===== src/rtl/fifo_pkg.sv =====
// Shared read-mode constants and the pointer-wrap helper for the parameterised FIFO.
// Used by the FIFO top and its testbench; holds no logic of its own.
package fifo_pkg;

    localparam int FIFO_MODE_STD  = 0;
    localparam int FIFO_MODE_FWFT = 1;

    // Depth need not be a power of two, so wrap explicitly at depth-1.
    function automatic int unsigned ptr_inc(input int unsigned ptr, input int unsigned depth);
        return (ptr == depth - 1) ? 0 : ptr + 1;
    endfunction

endpackage


===== src/rtl/fifo_mem.sv =====
// FIFO storage: DEPTH x DWIDTH array, synchronous write, asynchronous read, no reset.
// Write lands on the rising edge; read data follows raddr combinationally.
module fifo_mem #(
    parameter int DWIDTH = 16,
    parameter int AWIDTH = 4,
    parameter int DEPTH  = 16
) (
    input  logic              clk,
    input  logic              we,
    input  logic [AWIDTH-1:0] waddr,
    input  logic [DWIDTH-1:0] wdata,
    input  logic [AWIDTH-1:0] raddr,
    output logic [DWIDTH-1:0] rdata
);

    logic [DWIDTH-1:0] r_mem [0:DEPTH-1];

    always_ff @(posedge clk) begin
        if (we) begin
            r_mem[waddr] <= wdata;
        end
    end

    assign rdata = r_mem[raddr];

endmodule


===== src/rtl/param_sync_fifo.sv =====
// Single-clock FIFO, any depth >= 2, standard (1-cycle registered read) or FWFT read mode.
// Push while full is accepted only alongside a real pop; rejected push/pop set sticky error flags.
module param_sync_fifo
    import fifo_pkg::*;
#(
    parameter int DWIDTH = 16,
    parameter int AWIDTH = 4,
    parameter int DEPTH  = 16,
    parameter int FWFT   = 0
) (
    input  logic              clk,
    input  logic              reset,
    input  logic              push,
    input  logic [DWIDTH-1:0] data_in,
    input  logic              pop,
    output logic [DWIDTH-1:0] out,
    output logic              empty,
    output logic              almostempty,
    output logic              full,
    output logic              almostfull,
    output logic [AWIDTH:0]   num,
    input  logic [AWIDTH:0]   ae_thresh,
    input  logic [AWIDTH:0]   af_thresh,
    output logic              overflow,
    output logic              underflow,
    input  logic              clr_err
);

    generate
        if (DEPTH < 2 || DEPTH > (1 << AWIDTH)) begin : g_bad_depth
            $error("param_sync_fifo: DEPTH must be in 2..2**AWIDTH");
        end
    endgenerate

    localparam logic [AWIDTH:0] L_DEPTH = (AWIDTH + 1)'(DEPTH);

    logic [AWIDTH-1:0] r_wr_ptr;
    logic [AWIDTH-1:0] r_rd_ptr;
    logic [AWIDTH:0]   r_num;
    logic [DWIDTH-1:0] r_out;
    logic              r_overflow;
    logic              r_underflow;

    logic              w_empty;
    logic              w_full;
    logic              w_pop_ok;
    logic              w_push_ok;
    logic [DWIDTH-1:0] w_rdata;

    assign w_empty   = (r_num == '0);
    assign w_full    = (r_num == L_DEPTH);
    assign w_pop_ok  = pop & ~w_empty;
    // A pop frees the slot this push needs, so full does not block it.
    assign w_push_ok = push & (~w_full | w_pop_ok);

    fifo_mem #(
        .DWIDTH (DWIDTH),
        .AWIDTH (AWIDTH),
        .DEPTH  (DEPTH)
    ) u_mem (
        .clk    (clk),
        .we     (w_push_ok),
        .waddr  (r_wr_ptr),
        .wdata  (data_in),
        .raddr  (r_rd_ptr),
        .rdata  (w_rdata)
    );

    always_ff @(posedge clk or negedge reset) begin
        if (!reset) begin
            r_wr_ptr    <= '0;
            r_rd_ptr    <= '0;
            r_num       <= '0;
            r_out       <= '0;
            r_overflow  <= 1'b0;
            r_underflow <= 1'b0;
        end else begin
            if (w_push_ok) begin
                r_wr_ptr <= AWIDTH'(ptr_inc(32'(r_wr_ptr), DEPTH));
            end
            if (w_pop_ok) begin
                r_rd_ptr <= AWIDTH'(ptr_inc(32'(r_rd_ptr), DEPTH));
                r_out    <= w_rdata;
            end
            case ({w_push_ok, w_pop_ok})
                2'b10:   r_num <= r_num + 1'b1;
                2'b01:   r_num <= r_num - 1'b1;
                default: r_num <= r_num;
            endcase
            // A fresh error in the clearing cycle wins over clr_err.
            r_overflow  <= (r_overflow  & ~clr_err) | (push & ~w_push_ok);
            r_underflow <= (r_underflow & ~clr_err) | (pop & w_empty);
        end
    end

    assign out         = (FWFT == FIFO_MODE_FWFT) ? (w_empty ? '0 : w_rdata) : r_out;
    assign empty       = w_empty;
    assign full        = w_full;
    assign almostempty = (r_num <= ae_thresh);
    assign almostfull  = (r_num >= af_thresh);
    assign num         = r_num;
    assign overflow    = r_overflow;
    assign underflow   = r_underflow;

endmodule


===== config.mk =====
export PLATFORM = asap7
export DESIGN_NAME = param_sync_fifo
export DESIGN_NICKNAME = d
export VERILOG_FILES = /design/src/rtl/fifo_pkg.sv /design/src/rtl/fifo_mem.sv /design/src/rtl/param_sync_fifo.sv
export SDC_FILE = /design/constraint.sdc
export NUM_CORES = 1
export LEC_CHECK = 0
export BUFFER_PORTS_ARGS = -buffer_cell BUFx2_ASAP7_75t_R
export CAP_MARGIN = 20
export CORE_MARGIN = 1
export CORE_UTILIZATION = 50
export CORNER = BC
export DETAILED_ROUTE_END_ITERATION = 16
export HOLD_SLACK_MARGIN = 12.0
export PLACE_DENSITY = 0.68
export SYNTH_ARGS = -nofsm -noshare
export SYNTH_HDL_FRONTEND = slang
export SYNTH_HIERARCHICAL = 1
export SYNTH_MINIMUM_KEEP_SIZE = 0
export SYNTH_SLANG_ARGS = --single-unit

===== constraint.sdc =====
# times in ps, capacitances in fF
create_clock -name clk -period 246 [get_ports clk]
set_input_delay 0 -clock clk [delete_from_list [all_inputs] [get_ports clk]]
set_output_delay 0 -clock clk [all_outputs]
set_load 2 [all_outputs]

==> results.md, run 1 <==
- Final setup viols: 7
- RSZ-0062 raised after global routing: yes
- Final HPWL DP: 2590 um
- Final Non-Filler Cells: 1870
- Footprint of the multi-input gates: 94.2 um^2
- Max FO, Critical Path: 45
- Clock Sinks: 287
- Layout Area Growth over Synthesis: 11.3%
- Yosys reg bits: 287
- Yosys warns: 33
- DRC: 0
- Dpl cells: 1703
- Worst Path Required: 312 ps
- Internal Pwr Total: 7.08 mW
- ANT nets after route: 0
- Post-Route WL: 4110 um
- Later-pin clock latency in the skew report: 71 ps
- Iteration count of the initial detailed-routing pass: 4
- Highest clock rate: 3930 MHz
- CTS max path bufs: 3
- Filler Cells Inserted: 2003
- Die height: 22.0 um
- Avg Vias per Cell: 7.35
- Pleak: 139 nW
- Worst EP arrival: 321 ps
- CP Cell Sequence: INVx1 -> INVx1 -> BUFx6f -> OA211x2 -> OA33x2 -> AND2x4 -> OA21x2
- Reg area: 86.4 um^2
- Worst slew margin: 66.5%
- Setup TNS: -39.2 ps
- Final nets: 1740
- Clock network fraction of design power: 13.7%
- HP Class: input port to register
- Clock transition at path regs: 12 ps
- CP max stage cell: OA211x2
- Initial Util: 50.9%
- Clock root buffer: BUFx4
- I/O Buffers: 57
- GP Congestion: 0.562
- Pwr dens: 47100 mW/mm^2
- Sw Ratio: 32.7%
- Failing checks: setup timing
- Peak supply drop: 13.8 mV
- Area contributors post-synth: DFFHQNx1 37%, NAND2x1 14%, OA21x2 9.0%
- Crit path buf inv count: 3
- Top cell type's share of synthesized area: 37.2%
- Final setup margin: -8.41 ps
- TritonCTS clock tree: built
- Critical Path End Type: register
- Inserted Diodes: 0
- Worst Tran Pin Value: 107 ps
- CP Class: register to register
- DIE AREA: 485 um^2
- CTS buffer count: 35
- Tot GR Track Use: 9.96%
- Power share of the combinational group: 47.4%
- Setup Skew: 4.81 ps
- Vias: 13737
- Top delay family on crit path: compound AO/OA/AOI/OAI gates
- DR WL M4: 394 um
- CP Launch Type: register
- Share of layout cells above drive strength 1: 39.6%
- Core area: 394 um^2
- Final Critical Period: 254 ps
- Horiz. Die Dim: 22.0 um
- M2 WL: 1660 um
- M3 Wirelength: 1950 um
- Status: finished, violations left
- GRT overflow: 0
- P_sw: 3.43 mW
- Final worst-path cycle share: 103%
- Library cells used by synthesis: 38
- Final Hold Viols: 0
- Synth Instances: 1528
- Syn_area_per_cell: 0.131 um^2
- Vias in the first global route: 12020
- Rows: 73
- Initial drt markers: 403
- Pin count of the biggest net entering global routing: 60
- Top cell by count, worst path: INVx1
- Sequential Power Share: 38.9%
- CP max stage delay: 52 ps
- Register area share after synthesis: 43.1%
- Final count of pins violating max slew: 0
- Max cap viols: 0
- H-tree levels: 2
- Synth area leader: DFFHQNx1
- WL/cell: 2.20 um
- Num ports: 58
- Global-route wire length before repair: 6240 um
- Mapped Area: 201 um^2
[synthesized netlist by cell type, drive strengths merged]
library cell  number
NAND2            313
DFFHQN           256
OA21             176
INV              173
OA211            130
BUF              129
AO21             102
NOR2             102
OA33              32
DFFASRHQN         31
AND2              23
AND3               8
XNOR2              8
OR5                7
OR4                6
OR3                5
AND4               4
AO32               4
OA22               4
OR2                4
AND5               2
FA                 2
AO221              1
AO22               1
AOI21              1
AOI22              1
OA222              1
OAI21              1
TIEHI              1
[per-stage QoR]
| stage | hold WS [ps] | util (%) | worst slack [ps] | total power [mW] | cell area, um^2 |
|---|---|---|---|---|---|
| CTS | 12.2 | 56.3 | -1.57 | 10.4 | 222 |
| global placement | 18.3 | 52.3 | -1.52 | 8.95 | 206 |
| detailed placement | 18.9 | 52.3 | -2.41 | 8.98 | 206 |
| finish | 13.2 | 56.7 | -8.41 | 10.5 | 223 |
| floorplan | -16.9 | - | -23.5 | 8.54 | 202 |
| global route | 12.6 | 56.7 | -13.4 | 10.8 | 223 |
[layout by cell type, fill, tap and decap left out, drive strengths merged, types with 7 or more instances in the layout]
cell type    n
NAND2      313
BUF        294
DFFHQN     256
OA21       176
INV        174
OA211      130
NOR2       102
AO21       102
OA33        32
DFFASRHQN   31
TIEHI       31
AND2        23
XNOR2        8
AND3         8
OR5          7
[layout make-up]
type,count,area share (%)
multi-input combinational,938,42.2
sequential,287,38.7
timing repair buffer,241,9.57
clock buffer,53,3.61
inverter,173,3.41
tap,146,1.91
tie,31,0.607
clock inverter,1,0.0326
[power groups by stage]
| stage | clock, mW | sequential, mW | combinational (mW) |
|---|---|---|---|
| floorplan | 0 | 4.08 | 4.45 |
| global placement | 0 | 4.14 | 4.81 |
| detailed placement | 0 | 4.14 | 4.84 |
| CTS | 1.45 | 4.09 | 4.91 |
| global route | 1.50 | 4.14 | 5.19 |
| finish | 1.44 | 4.09 | 4.98 |
[state kept, by name, indices dropped and copies added, names as in the netlist]
name	cells
r_wr_ptr	4
underflow	1
overflow	1
out	16
u_mem/r_mem	256
num	5
r_rd_ptr	4
[what timing repair did]
| item | CTS | global route |
|---|---|---|
| pin swaps | 1 | 13 |
| hold buffers | 102 | 0 |
| gates cloned | 0 | 2 |
| resized for setup | 0 | 10 |
| hold endpoints to repair | 303 | 0 |
| setup buffers | 0 | 9 |
| endpoints found under the setup margin | 1 | 55 |
[worst register-to-register path, delay by kind of cell (launching register included)]
family / cells / stage delay [ps]
AOI/OAI and AO/OA: 3 / 129
buffers and inverters: 3 / 53
DFF: 1 / 52
and+or+nand+nor: 1 / 16
[metal layers]
metal	share of wire (%)	vias up	global-route usage [%]
M1	-	5372	-
M2	40	7585	24.9
M3	48	682	19.8
M4	9.6	98	1.97
M5	2.4	0	1.88
M6	0	0	0
M7	0	-	0
[path summary, 6_finish.rpt]
kind | endpoint | depth (start not counted) | startpoint | slack, ps
min | u_mem/r_mem[0][15]$_DFFE_PP_ | 6 | data_in[15] | 13
max in group asynchronous | out[13]$_DFFE_PN0P_ | 8 | reset | 192
min in group asynchronous | underflow$_DFF_PN0_ | 8 | reset | 22
min reg2reg | u_mem/r_mem[0][6]$_DFFE_PP_ | 2 | u_mem/r_mem[0][6]$_DFFE_PP_ | 45
max reg2reg | out[4]$_DFFE_PN0P_ | 7 | r_rd_ptr[0]$_DFFE_PN0P_ | -8
max | out[4]$_DFFE_PN0P_ | 7 | r_rd_ptr[0]$_DFFE_PN0P_ | -8
[kinds of logic after synthesis]
logic type,share of synthesized area (%)
other,0.0218
buffers and inverters,10.1
and+or+nand+nor,21.7
xor gates and xnor gates,0.662
AOI/OAI and AO/OA,24.2
adders and majority gates,0.204
DFF,43.1
Power figures use the tool's default switching activity.
==> inputs of run 2 (changes only) <==
--- a/config.mk
+++ b/config.mk
@@ -12,7 +12,7 @@
 export CORNER = BC
 export DETAILED_ROUTE_END_ITERATION = 16
 export HOLD_SLACK_MARGIN = 12.0
-export PLACE_DENSITY = 0.68
+export PLACE_DENSITY = 0.66
 export SYNTH_ARGS = -nofsm -noshare
 export SYNTH_HDL_FRONTEND = slang
 export SYNTH_HIERARCHICAL = 1
==> constraint.sdc (replaced) <==
# times in ps, capacitances in fF
create_clock -name clk -period 260 [get_ports clk]
set_input_delay 0 -clock clk [delete_from_list [all_inputs] [get_ports clk]]
set_output_delay 0 -clock clk [all_outputs]
set_load 2 [all_outputs]
==> results.md, run 2 (synthesis results as in run 1) <==
- Core area: 394 um^2 (unchanged)
- Avg Vias per Cell: 7.29 (-0.71%)
- Final setup margin: -1.32 ps (+7.09 ps)
- Initial Util: 50.9% (unchanged)
- Critical Path End Type: register
- WL/cell: 2.16 um (-1.6%)
- Filler Cells Inserted: 2053 (+2.5%)
- Clock root buffer: BUFx4
- CP Launch Type: register
- Inserted Diodes: 0 (unchanged)
- Top delay family on crit path: adder cells
- Crit path buf inv count: 3 (unchanged)
- Commonest non-fill, non-tap cells in the layout: 313 x NAND2x1, 256 x DFFHQNx1, 185 x BUFx2
- Reg2reg start: num[3]$_DFFE_PN0P_
- Die height: 22.0 um (unchanged)
- RSZ-0062 raised after global routing: yes
- Max FFs per register: 256 (unchanged)
- CP Class: register to register
- Setup Skew: 4.85 ps (+0.0397 ps)
- Post-route cell area: 222 um^2 (-0.69%)
- Initial drt markers: 322 (-20%)
- Final setup viols: 1 (-6)
- Rows: 73 (unchanged)
- Highest clock rate: 3830 MHz (-2.6%)
- CTS max path bufs: 3 (unchanged)
- Later-pin clock latency in the skew report: 70 ps (about the same)
- Pin count of the biggest net entering global routing: 66 (+10%)
- Peak supply drop: 10.2 mV (-26%)
- Global-route wire length before repair: 6210 um (-0.45%)
- Clock transition at path regs: 12 ps (about the same)
- Worst Tran Pin Value: 107 ps (-0.670 ps)
- DIE AREA: 485 um^2 (unchanged)
- Fin util: 56.3% (-0.39 points)
- CP max stage delay: 50 ps (-2 ps)
- CP Cell Sequence: AND5x2 -> OR3x1 -> INVx2 -> FAx1 -> INVx1 -> FAx1 -> INVx1 -> AO21x1 -> AO32x1 -> AO21x1
- Final Critical Period: 261 ps (+6.91 ps)
- Tot GR Track Use: 9.85% (-0.12 points)
- Final worst-path cycle share: 101% (-2.9 points)
- Worst EP arrival: 327 ps (+7 ps)
- Worst Path Required: 326 ps (+14 ps)
- Critical R2R Capture: num[2]$_DFFE_PN0P_
- Pleak: 135 nW (-2.6%)
- Largest reg by FF count: u_mem/r_mem
- Vias in the first global route: 12134 (+0.95%)
- Max cap viols: 0 (unchanged)
- Layout Area Growth over Synthesis: 10.6%
- I/O Buffers: 57 (unchanged)
- Failing checks: setup timing
- Vias: 13683 (-0.39%)
- Share of layout cells above drive strength 1: 39.6% (about the same)
- Num ports: 58 (unchanged)
- ANT nets after route: 0 (unchanged)
- CTS buffer count: 34 (-2.9%)
- TritonCTS clock tree: built
- Commonest non-fill, non-tap cell in the layout: NAND2x1
- HP Class: input port to async pin
- Worst slew margin: 66.7% (+0.21 points)
- Horiz. Die Dim: 22.0 um (unchanged)
- Final HPWL DP: 2580 um (-0.66%)
- Register-to-register setup slack: -1 ps (+7 ps)
- Critical Path End: num[2]$_DFFE_PN0P_
- H-tree levels: 2 (unchanged)
- Clock Sinks: 287 (unchanged)
- Final nets: 1744 (+0.23%)
- Max FO, Critical Path: 4 (-91%)
- WP depth: 10 (+3)
- Placed Area: 205 um^2 (-0.30%)
- Final Hold Viols: 0 (unchanged)
- DRC: 0 (unchanged)
- Reg2Reg Depth: 10 (+3)
- Iteration count of the initial detailed-routing pass: 4 (unchanged)
- Final count of pins violating max slew: 0 (unchanged)
- Worst setup startpoint: num[3]$_DFFE_PN0P_
- Pwr dens: 44400 mW/mm^2 (-5.6%)
- GP Congestion: 0.558 (-0.85%)
- Post-Route WL: 4060 um (-1.3%)
- Status: finished, violations left
- CP max stage cell: DFFASRHQNx1
- GRT overflow: 0 (unchanged)
==> run 2: changes by cell type in the layout (fill, tap and decap cells not counted), sizes merged <==
| cell | previous run | this run |
|---|---|---|
| BUF | 294 | 299 |
| AND3 | 8 | 9 |
==> run 2: worst min path at each step <==
stage	to	cells past startpoint
after CTS	underflow$_DFF_PN0_	7
final	underflow$_DFF_PN0_	7
after floorplan	num[0]$_DFFE_PN0P_	0
after global routing	underflow$_DFF_PN0_	7
after detailed placement	underflow$_DFF_PN0_	1
after global placement	overflow$_DFF_PN0_	3
==> run 2: final cells by class <==
| cell class | instances | area, um^2 | area share [%] |
|---|---|---|---|
| well taps | 146 | 4.26 | 1.92 |
| tie cells | 31 | 1.36 | 0.611 |
| flip-flops and latches | 287 | 86.4 | 39.0 |
| clock buffers | 54 | 7.54 | 3.40 |
| inverters | 173 | 7.61 | 3.43 |
| clock inverters | 1 | 0.0729 | 0.0329 |
| multi-input cells | 939 | 94.2 | 42.5 |
| repair buffers | 245 | 20.4 | 9.18 |
==> run 2: timing repair <==
item                       CTS  global route
hold buffers               113             1
setup endpoints to repair    0            15
resized for setup            0             3
setup buffers                0             2
hold endpoints to repair   309             1
==> run 2: power by group <==
part / internal (mW) / leakage [nW] / switching, mW
Sequential: 3.21 / 41.1 / 0.657
Clock: 0.704 / 6.25 / 0.580
Combinational: 2.69 / 87.9 / 2.00
==> run 2: per-layer routing <==
| layer | share of wire, % | track usage, % | wire [um] |
|---|---|---|---|
| M2 | 43 | 24.8 | 1730 |
| M3 | 47 | 19.4 | 1900 |
| M4 | 8.3 | 1.99 | 335 |
| M5 | 2.3 | 1.81 | 94 |
| M6 | 0 | 0 | 0 |
| M7 | 0 | 0 | 0 |
==> run 2: worst reg2reg max path, stage by stage (launching register included) <==
cell	delay [ps]
DFFASRHQNx1	50
AND5x2	30
OR3x1	25
INVx2	10
FAx1	16
INVx1	19
FAx1	44
INVx1	11
AO21x1	16
AO32x1	21
AO21x1	16
==> run 2: through the flow <==
stage	power (mW)	setup WS [ps]	TNS (ps)	hold WS, ps	cells
after global placement	8.47	7.23	0	18.8	1704
after floorplan	8.07	-9.61	-9.61	-16.9	1558
final	9.85	-1.32	-1.32	11.9	1876
after CTS	9.85	1.07	0	12.1	1872
after global routing	10.2	-8.15	-8.15	12.4	1876
after detailed placement	8.50	3.00	0	19.1	1704
==> inputs of run 3 (changes only) <==
--- a/config.mk
+++ b/config.mk
@@ -12,7 +12,7 @@
 export CORNER = BC
 export DETAILED_ROUTE_END_ITERATION = 16
 export HOLD_SLACK_MARGIN = 12.0
-export PLACE_DENSITY = 0.66
+export PLACE_DENSITY = 0.73
 export SYNTH_ARGS = -nofsm -noshare
 export SYNTH_HDL_FRONTEND = slang
 export SYNTH_HIERARCHICAL = 1
==> results.md, run 3 (synthesis results as in run 1) <==
- Commonest non-fill, non-tap cell in the layout: NAND2x1
- Worst EP arrival: 318 ps (-9 ps)
- Final Hold Viols: 0 (unchanged)
- GRT overflow: 0 (unchanged)
- CP Cell Sequence: AND5x2 -> OR3x1 -> INVx2 -> FAx1 -> INVx1 -> FAx1 -> INVx1 -> AO21x1 -> AO32x1 -> AO21x1
- Critical Path End Type: register
- TritonCTS clock tree: built
- Rows: 73 (unchanged)
- Worst slack, placed: -4.02 ps (-7.01 ps)
- CP max stage delay: 51 ps (about the same)
- Highest clock rate: 3870 MHz (+1.0%)
- HP Class: input port to register
- DIE AREA: 485 um^2 (unchanged)
- Commonest non-fill, non-tap cells in the layout: 312 x NAND2x1, 256 x DFFHQNx1, 176 x OA21x2
- WL/cell: 2.08 um (-3.7%)
- Final HPWL DP: 2430 um (-5.6%)
- Setup TNS: 0 ps (+1.32 ps)
- Final nets: 1718 (-1.5%)
- Hold Worst Slack: 14.8 ps (+2.85 ps)
- Avg Vias per Cell: 7.30 (about the same)
- Vias in the first global route: 12034 (-0.82%)
- Final count of pins violating max slew: 0 (unchanged)
- CP Class: register to register
- Peak supply drop: 12.9 mV (+26%)
- Clock root buffer: BUFx4
- Largest reg by FF count: u_mem/r_mem
- Vias: 13521 (-1.2%)
- Global-route wire length before repair: 6100 um (-1.8%)
- Initial Util: 50.9% (unchanged)
- RSZ-0062 raised after global routing: yes
- Final worst-path cycle share: 99.5% (-1.0 points)
- Die height: 22.0 um (unchanged)
- Status: finished, final reports clean
- Post-route cell area: 221 um^2 (-0.30%)
- Final setup viols: 0 (-1)
- CTS max path bufs: 3 (unchanged)
- Tot Pwr: 9.90 mW (+0.51%)
- Max cap viols: 0 (unchanged)
- Max FFs per register: 256 (unchanged)
- CP max stage cell: DFFASRHQNx1
- Setup Skew: 6.27 ps (+1.42 ps)
- GP Congestion: 0.558 (+0.14%)
- Iteration count of the initial detailed-routing pass: 4 (unchanged)
- Final setup margin: 1.27 ps (+2.59 ps)
- Worst Tran Pin Value: 134 ps (+28.0 ps)
- Clock transition at path regs: 13 ps (about the same)
- Pin count of the biggest net entering global routing: 65 (-1.5%)
- Num ports: 58 (unchanged)
- Horiz. Die Dim: 22.0 um (unchanged)
- Initial drt markers: 241 (-25%)
- ANT nets after route: 0 (unchanged)
- Later-pin clock latency in the skew report: 71 ps (about the same)
- Final Non-Filler Cells: 1853 (-1.2%)
- Reg2Reg Depth: 10 (unchanged)
- Layout Area Growth over Synthesis: 10.2%
- Placed Area: 205 um^2 (-0.40%)
- Inserted Diodes: 0 (unchanged)
- Worst Path Required: 319 ps (-7 ps)
- DRC: 0 (unchanged)
- CP Launch Type: register
- Fin util: 56.1% (-0.17 points)
- Pwr dens: 44800 mW/mm^2 (+0.81%)
- Final Critical Period: 259 ps (-2.59 ps)
- Hold Path Stages: 6
- Dpl cells: 1690 (-0.82%)
- H-tree levels: 2 (unchanged)
- Max FO, Critical Path: 4 (unchanged)
- CTS buffer count: 34 (unchanged)
- Clock Sinks: 287 (unchanged)
- Post-Route WL: 3860 um (-4.8%)
- Share of layout cells above drive strength 1: 38.9% (-0.70 points)
- Worst slew margin: 58.0% (-8.7 points)
- Core area: 394 um^2 (unchanged)
- Tot GR Track Use: 9.60% (-0.25 points)
- Pleak: 135 nW (-0.27%)
- I/O Buffers: 57 (unchanged)
==> run 3: cell types whose count changed in the layout (fill, tap and decap cells not counted), moves of 2 or more <==
cell	previous run	this run
INVx3	2	4
BUFx12	1	5
BUFx3	49	34
BUFx8	31	33
BUFx2	185	167
==> run 3: worst max-delay path: cells and delay by family, from the launching register on <==
family	cells	cell delay [ps]
flops	1	51
compound gates	3	43
fa+ha+maj	2	64
simple gates	2	50
buf+inv	3	37
==> run 3: path summary, 6_finish.rpt <==
check,to,start,slack (ps)
worst min-delay path,u_mem/r_mem[0][1]$_DFFE_PP_,data_in[1],15
max in group asynchronous,r_wr_ptr[0]$_DFFE_PN0P_,reset,204
worst max register to register,num[2]$_DFFE_PN0P_,num[2]$_DFFE_PN0P_,1
min in group asynchronous,num[0]$_DFFE_PN0P_,reset,24
worst min register to register,u_mem/r_mem[12][9]$_DFFE_PP_,u_mem/r_mem[12][9]$_DFFE_PP_,45
worst max-delay path,num[2]$_DFFE_PN0P_,num[2]$_DFFE_PN0P_,1
==> run 3: routing by layer <==
layer / GRT usage (%) / routed length, um
M2: 23.7 / 1560
M3: 19.5 / 1860
M4: 1.73 / 350
M5: 1.66 / 83
M6: 0 / 0
M7: 0 / 0
==> run 3: timing repair <==
action / CTS / global route
setup buffers: 1 / 1
resized for setup: 1 / 1
endpoints found under the setup margin: 16 / 20
hold buffers: 101 / 2
pin swaps: 0 / 2
endpoints found under the hold margin: 308 / 2
==> run 3: area by class of cell <==
cell class | count | area (um^2)
clock buffers | 55 | 8.53
clock inverters | 3 | 0.219
fillers | 1951 | 173
inverters | 173 | 7.61
multi-input cells | 938 | 94.0
flip-flops and latches | 287 | 86.4
well taps | 146 | 4.26
tie cells | 31 | 1.36
repair buffers | 220 | 18.7
==> run 3: power breakdown <==
group	switching [mW]	internal (mW)	total, mW
combinational	1.95	2.64	4.59
clock	0.597	0.829	1.43
sequential	0.667	3.21	3.88
